<file path="src/rtl/theta_pkg.sv">
`default_nettype none
// ============================================================================
//  Module      : theta_pkg
//  Description : Shared tracker state encoding and small helpers.
//  Revision    : 1.0  initial release
// ============================================================================
package theta_pkg;

    localparam int STATE_W = 2;

    typedef enum logic [STATE_W-1:0] {
        UNLOCKED = 2'd0,
        CAL      = 2'd1,
        LOCKED   = 2'd2
    } theta_state_e;

    // True once the first qualifying edge has been seen since the last loss of lock.
    function automatic logic is_tracking(input theta_state_e s);
        return (s != UNLOCKED);
    endfunction

endpackage
`default_nettype wire

</file>
<file path="src/rtl/sync_edge.sv">
`default_nettype none
// ============================================================================
//  Module      : sync_edge
//  Description : Two-flop synchronizer followed by a registered rising-edge pulse.
//  Revision    : 1.0  initial release
// ============================================================================
module sync_edge (
    input  logic clk_in,
    input  logic rst_in,
    input  logic async_i,
    output logic rise_o
);

    logic meta_q;
    logic sync_q;
    logic prev_q;
    logic rise_q;

    always_ff @(posedge clk_in or posedge rst_in) begin
        if (rst_in) begin
            meta_q <= 1'b0;
            sync_q <= 1'b0;
            prev_q <= 1'b0;
            rise_q <= 1'b0;
        end else begin
            meta_q <= async_i;
            sync_q <= meta_q;
            prev_q <= sync_q;
            rise_q <= sync_q & ~prev_q;
        end
    end

    assign rise_o = rise_q;

endmodule
`default_nettype wire

</file>
<file path="src/rtl/theta_tracker.sv">
`default_nettype none
// ============================================================================
//  Module      : theta_tracker
//  Description : Hall-index rotor angle tracker producing a slice index per revolution.
//  Revision    : 1.0  initial release
// ============================================================================
module theta_tracker
    import theta_pkg::*;
#(
    parameter int ROTATIONAL_RES = 256,
    parameter int PERIOD_WIDTH   = 32,
    parameter int MIN_PERIOD     = 4096,
    parameter int MAX_PERIOD     = 2**26
) (
    input  logic                              clk_in,
    input  logic                              rst_in,
    input  logic                              hall_in,
    output logic [$clog2(ROTATIONAL_RES)-1:0] dtheta,
    output logic                              dtheta_strobe,
    output logic                              locked,
    output logic [PERIOD_WIDTH-1:0]           period_out
);

    localparam int                       c_theta_w    = $clog2(ROTATIONAL_RES);
    localparam logic [PERIOD_WIDTH-1:0]  c_one        = PERIOD_WIDTH'(1);
    localparam logic [PERIOD_WIDTH-1:0]  c_min_period = PERIOD_WIDTH'(MIN_PERIOD);
    localparam logic [PERIOD_WIDTH-1:0]  c_max_period = PERIOD_WIDTH'(MAX_PERIOD);
    localparam logic [c_theta_w-1:0]     c_theta_last = c_theta_w'(ROTATIONAL_RES - 1);
    localparam logic [c_theta_w-1:0]     c_theta_one  = c_theta_w'(1);

    logic                    w_hall_edge;
    logic                    w_accept;
    logic                    w_timeout;
    logic                    w_slice_end;

    logic [PERIOD_WIDTH-1:0] period_cnt_q;
    logic [PERIOD_WIDTH-1:0] period_cnt_d;

    theta_state_e            state_q;
    logic                    locked_q;
    logic                    strobe_q;
    logic [c_theta_w-1:0]    dtheta_q;
    logic [PERIOD_WIDTH-1:0] period_q;
    logic [PERIOD_WIDTH-1:0] slice_len_q;
    logic [PERIOD_WIDTH-1:0] slice_cnt_q;

    sync_edge u_sync_edge (
        .clk_in  (clk_in),
        .rst_in  (rst_in),
        .async_i (hall_in),
        .rise_o  (w_hall_edge)
    );

    // Edges closer than MIN_PERIOD are bounce and must not restart the counter.
    assign w_accept    = w_hall_edge && (period_cnt_q >= c_min_period);
    assign w_timeout   = (period_cnt_q >= c_max_period);
    assign w_slice_end = (slice_cnt_q == (slice_len_q - c_one));

    always_comb begin
        period_cnt_d = period_cnt_q;
        if (w_accept) begin
            period_cnt_d = c_one;
        end else if (period_cnt_q < c_max_period) begin
            period_cnt_d = period_cnt_q + c_one;
        end
    end

    always_ff @(posedge clk_in or posedge rst_in) begin
        if (rst_in) begin
            period_cnt_q <= '0;
        end else begin
            period_cnt_q <= period_cnt_d;
        end
    end

    // The counter saturates at MAX_PERIOD, so any accepted edge is within range.
    always_ff @(posedge clk_in or posedge rst_in) begin
        if (rst_in) begin
            state_q     <= UNLOCKED;
            locked_q    <= 1'b0;
            strobe_q    <= 1'b0;
            dtheta_q    <= '0;
            period_q    <= '0;
            slice_len_q <= '0;
            slice_cnt_q <= '0;
        end else begin
            strobe_q <= 1'b0;
            if (w_accept) begin
                if (!is_tracking(state_q)) begin
                    state_q <= CAL;
                end else begin
                    state_q     <= LOCKED;
                    locked_q    <= 1'b1;
                    period_q    <= period_cnt_q;
                    slice_len_q <= period_cnt_q >> c_theta_w;
                    slice_cnt_q <= '0;
                    dtheta_q    <= '0;
                    strobe_q    <= 1'b1;
                end
            end else if (w_timeout && is_tracking(state_q)) begin
                state_q     <= UNLOCKED;
                locked_q    <= 1'b0;
                dtheta_q    <= '0;
                slice_cnt_q <= '0;
            end else if (state_q == LOCKED) begin
                if (w_slice_end) begin
                    slice_cnt_q <= '0;
                    // Parking on the last slice keeps a slowing rotor from aliasing to 0.
                    if (dtheta_q != c_theta_last) begin
                        dtheta_q <= dtheta_q + c_theta_one;
                        strobe_q <= 1'b1;
                    end
                end else begin
                    slice_cnt_q <= slice_cnt_q + c_one;
                end
            end
        end
    end

    assign dtheta        = dtheta_q;
    assign dtheta_strobe = strobe_q;
    assign locked        = locked_q;
    assign period_out    = period_q;

endmodule
`default_nettype wire

</file>
<file path="config.mk">
export PLATFORM = ihp-sg13g2
export DESIGN_NAME = theta_tracker
export DESIGN_NICKNAME = d
export VERILOG_FILES = /design/src/rtl/theta_pkg.sv /design/src/rtl/sync_edge.sv /design/src/rtl/theta_tracker.sv
export SDC_FILE = /design/constraint.sdc
export NUM_CORES = 1
export LEC_CHECK = 0
export BUFFER_PORTS_ARGS = -buffer_cell sg13g2_buf_1
export CAP_MARGIN = 30
export CORE_MARGIN = 22
export CORE_UTILIZATION = 25
export CTS_CLUSTER_DIAMETER = 150
export DETAILED_ROUTE_END_ITERATION = 12
export PLACE_DENSITY_LB_ADDON = 0.2
export REMOVE_ABC_BUFFERS = 1
export SYNTH_ARGS = -nofsm -noshare
export SYNTH_HDL_FRONTEND = slang
export SYNTH_SLANG_ARGS = --single-unit
</file>
<file path="constraint.sdc">
create_clock -name clk_in -period 3.1 [get_ports clk_in]
set_clock_uncertainty 0.2 [all_clocks]
set_input_delay 0.155 -clock clk_in [delete_from_list [all_inputs] [get_ports clk_in]]
set_output_delay 0.155 -clock clk_in [all_outputs]
set_load 0.01 [all_outputs]
</file>
==> flow_metrics.tcl <==
set metrics [dict create \
    clk_pin_slew_ps 30 \
    via_count 4994 \
    grt_pass1_wl_um 35800 \
    dieArea_mm2 0.0667 \
    rsz0062_at_grt "no" \
    hold_end "u_sync_edge.prev_q" \
    vias_per_cell 6.67 \
    outcome "finished, violations left" \
    fin_hold_ws_ps 5.75 \
    postLayoutCellArea_mm2 0.0124 \
    grt_usage_pct 4.73 \
    drive_above_1_share_pct 3.20 \
    hold_depth 0 \
    r2r-start "period_out[11]" \
    start_kind "flip-flop" \
    die_w_um 258 \
    syn_area_mm2 0.0115 \
    power.total_mw 3.19 \
    synth_area_leader_cell "dfrbpq_1" \
    hold_buffers 3 \
    p_clk_share_pct 38.0 \
    wl_per_cell_um 30.9 \
    overflow 0 \
    critical_path_class "reg -> reg" \
    synthCells 698 \
    htree_levels 4 \
    synth_ff_type "dfrbpq_1" \
    final_cells 749 \
    fanout_violations 1 \
    r2r-end "slice_cnt_q[20]" \
    grt_max_degree 17 \
    setup_tns_ps 0 \
    wl_metal4_um 140 \
    worst-path-max-fanout 8 \
    core_mm2 0.0453 \
    fmax_mhz 380 \
    clock_sinks 112 \
    max_slew_margin_pct 78.8 \
    r2r_cells 10 \
    cp.required_ps 3080 \
    drt-initial-drc-count 210 \
    cts_buffers 17 \
    antenna_cells 0 \
    seq_area_frac_synth_pct 47.8 \
    sequentialPowerShare_pct 61.1 \
    synth_warnings 1 \
    dp_slack_ps 490 \
    rows 56 \
    final-setup-viol-count 0 \
    synth.area.top_cells "dfrbpq_1, mux2_1, o21ai_1, xnor2_1, nand2_1" \
    powerDensity_mw_per_mm2 257 \
    placed_cell_area_mm2 0.0116 \
    synth_common_cells "dfrbpq_1, o21ai_1, nand2_1" \
    initial_core_util_pct 25.3 \
    switchingPower_uw 459 \
    p_sw_share_pct 14.4 \
    taps 0 \
    ir_worst_vdd_mv 3.09 \
    cts_setup_buffers 0 \
    die_y_um 258 \
    hp-start "u_sync_edge.sync_q" \
    wl_metal2_um 11800 \
    cts-resized-gates 0 \
    avgSynthCellArea_um2 16.4 \
    internal-power_mw 2.73 \
    clockBufferDepth 2 \
    drv_slew 0 \
    post-route-min-period_ps 2630 \
    hpwl_um 17800 \
    violations "fanout limit" \
    crit_path_end_kind "flip-flop" \
    cap_violations 0 \
    first_pass_iters 4 \
    nets 754 \
    grt_antenna_before_repair 0 \
    wl_um 23200 \
    insertion_delay_ps 300 \
    tritoncts "built" \
    route.metal3.wl_um 11200 \
    ant_nets 0 \
    area_growth_pct 8.07 \
    synth.distinct_cells 32 \
    leakage_nw 2110 \
    critPathArrivalTime_ps 2610 \
    drc 0 \
    synth_top_area_share_pct 47.8 \
    cts_root_buffer "buf_8" \
    tightest_slew_ps 532 \
    ys_ff_latch 112 \
    hold_path.class "reg -> reg" \
    r2r_slack_ps 470 \
    io_pins 45 \
    dp.cells 729 \
    port_buffers 44 \
    grt_pass1_vias 5084 \
    cp-startpoint "period_out[11]" \
    hold_viol 0 \
    setup_slack_ps 470 \
    fin_crit_sh_pct 84.8 \
    gp_congestion 0.476 \
    synth.most_common_cell "dfrbpq_1" \
    power_frac_comb_pct 0.8 \
    post-route-util_pct 27.3 \
]
==> state kept, by name (all words and copies together) (netlist names) <==
signal and cells:
period_out 32, state_q 2, u_sync_edge.sync_q 1, period_cnt_q 32, dtheta_strobe 1, locked 1
u_sync_edge.meta_q 1, u_sync_edge.rise_o 1, slice_cnt_q 32, dtheta 8, u_sync_edge.prev_q 1
==> layout by cell type (no fill, tap or decap), types with 7 or more instances in the layout <==
master      n
o21ai_1    69
and2_1     25
nor2_1     49
inv_1      21
nand2b_1   10
buf_1      90
nand3_1    32
nand4_1    21
nand2_1    54
and4_1     13
nor3_1     25
or4_1       7
buf_16     16
xor2_1     11
and3_1     14
a21oi_1    36
nand3b_1    7
dfrbpq_1  112
nor2b_1    13
mux2_1     35
xnor2_1    29
a21o_1     11
nor4_1     23
==> area by class of cell <==
class	count	area, um2
Multi-Input combinational cell	505	5330
Timing Repair Buffer	94	711
Sequential cell	112	5490
Fill cell	3097	32900
Inverter	21	114
Clock buffer	17	749
==> worst max-delay path by stage <==
stage,end,cells after the start,slack [ps]
after floorplan,period_out[0],5,540
after global placement,slice_cnt_q[20],10,560
after detailed placement,slice_cnt_q[20],10,490
after CTS,slice_cnt_q[20],10,490
after global routing,slice_cnt_q[20],10,260
final,slice_cnt_q[20],10,470
==> power by group through the flow <==
stage / Clock [mW] / Combinational (mW) / Sequential (mW)
2_1_floorplan: 0 / 0.0139 / 1.98
3_3_place_gp: 0 / 0.0262 / 1.97
3_5_place_dp: 0 / 0.0259 / 1.97
4_1_cts: 1.24 / 0.0282 / 1.95
5_1_grt: 1.29 / 0.0307 / 1.95
6_report: 1.21 / 0.0271 / 1.95
==> layer usage <==
metal | share of wire, % | GRT usage, % | vias to the layer above
Metal1 | - | - | 2638
Metal4 | 0.60 | 0 | 0
Metal2 | 51 | 10.9 | 2310
Metal3 | 48 | 8.31 | 46
Metal5 | 0 | 0 | -
==> cell families after synthesis <==
group / Yosys count / share of synthesized area (%)
AND/OR/NAND/NOR: 306 / 25.5
AO/OA/AOI/OAI: 124 / 10.4
flip-flops: 112 / 47.8
buffers and inverters: 81 / 5.66
XOR/XNOR: 40 / 5.06
multiplexers: 35 / 5.54
==> worst max-delay path: stages, from the launching register on <==
cell and delay [ps]:
dfrbpq_1 240, nor4_2 260, nand4_1 410, buf_1 210
nor4_1 160, o21ai_1 100, a21o_1 140, or4_1 300
a21oi_2 180, buf_1 220, nor3_1 80
Power figures use the tool's default switching activity.
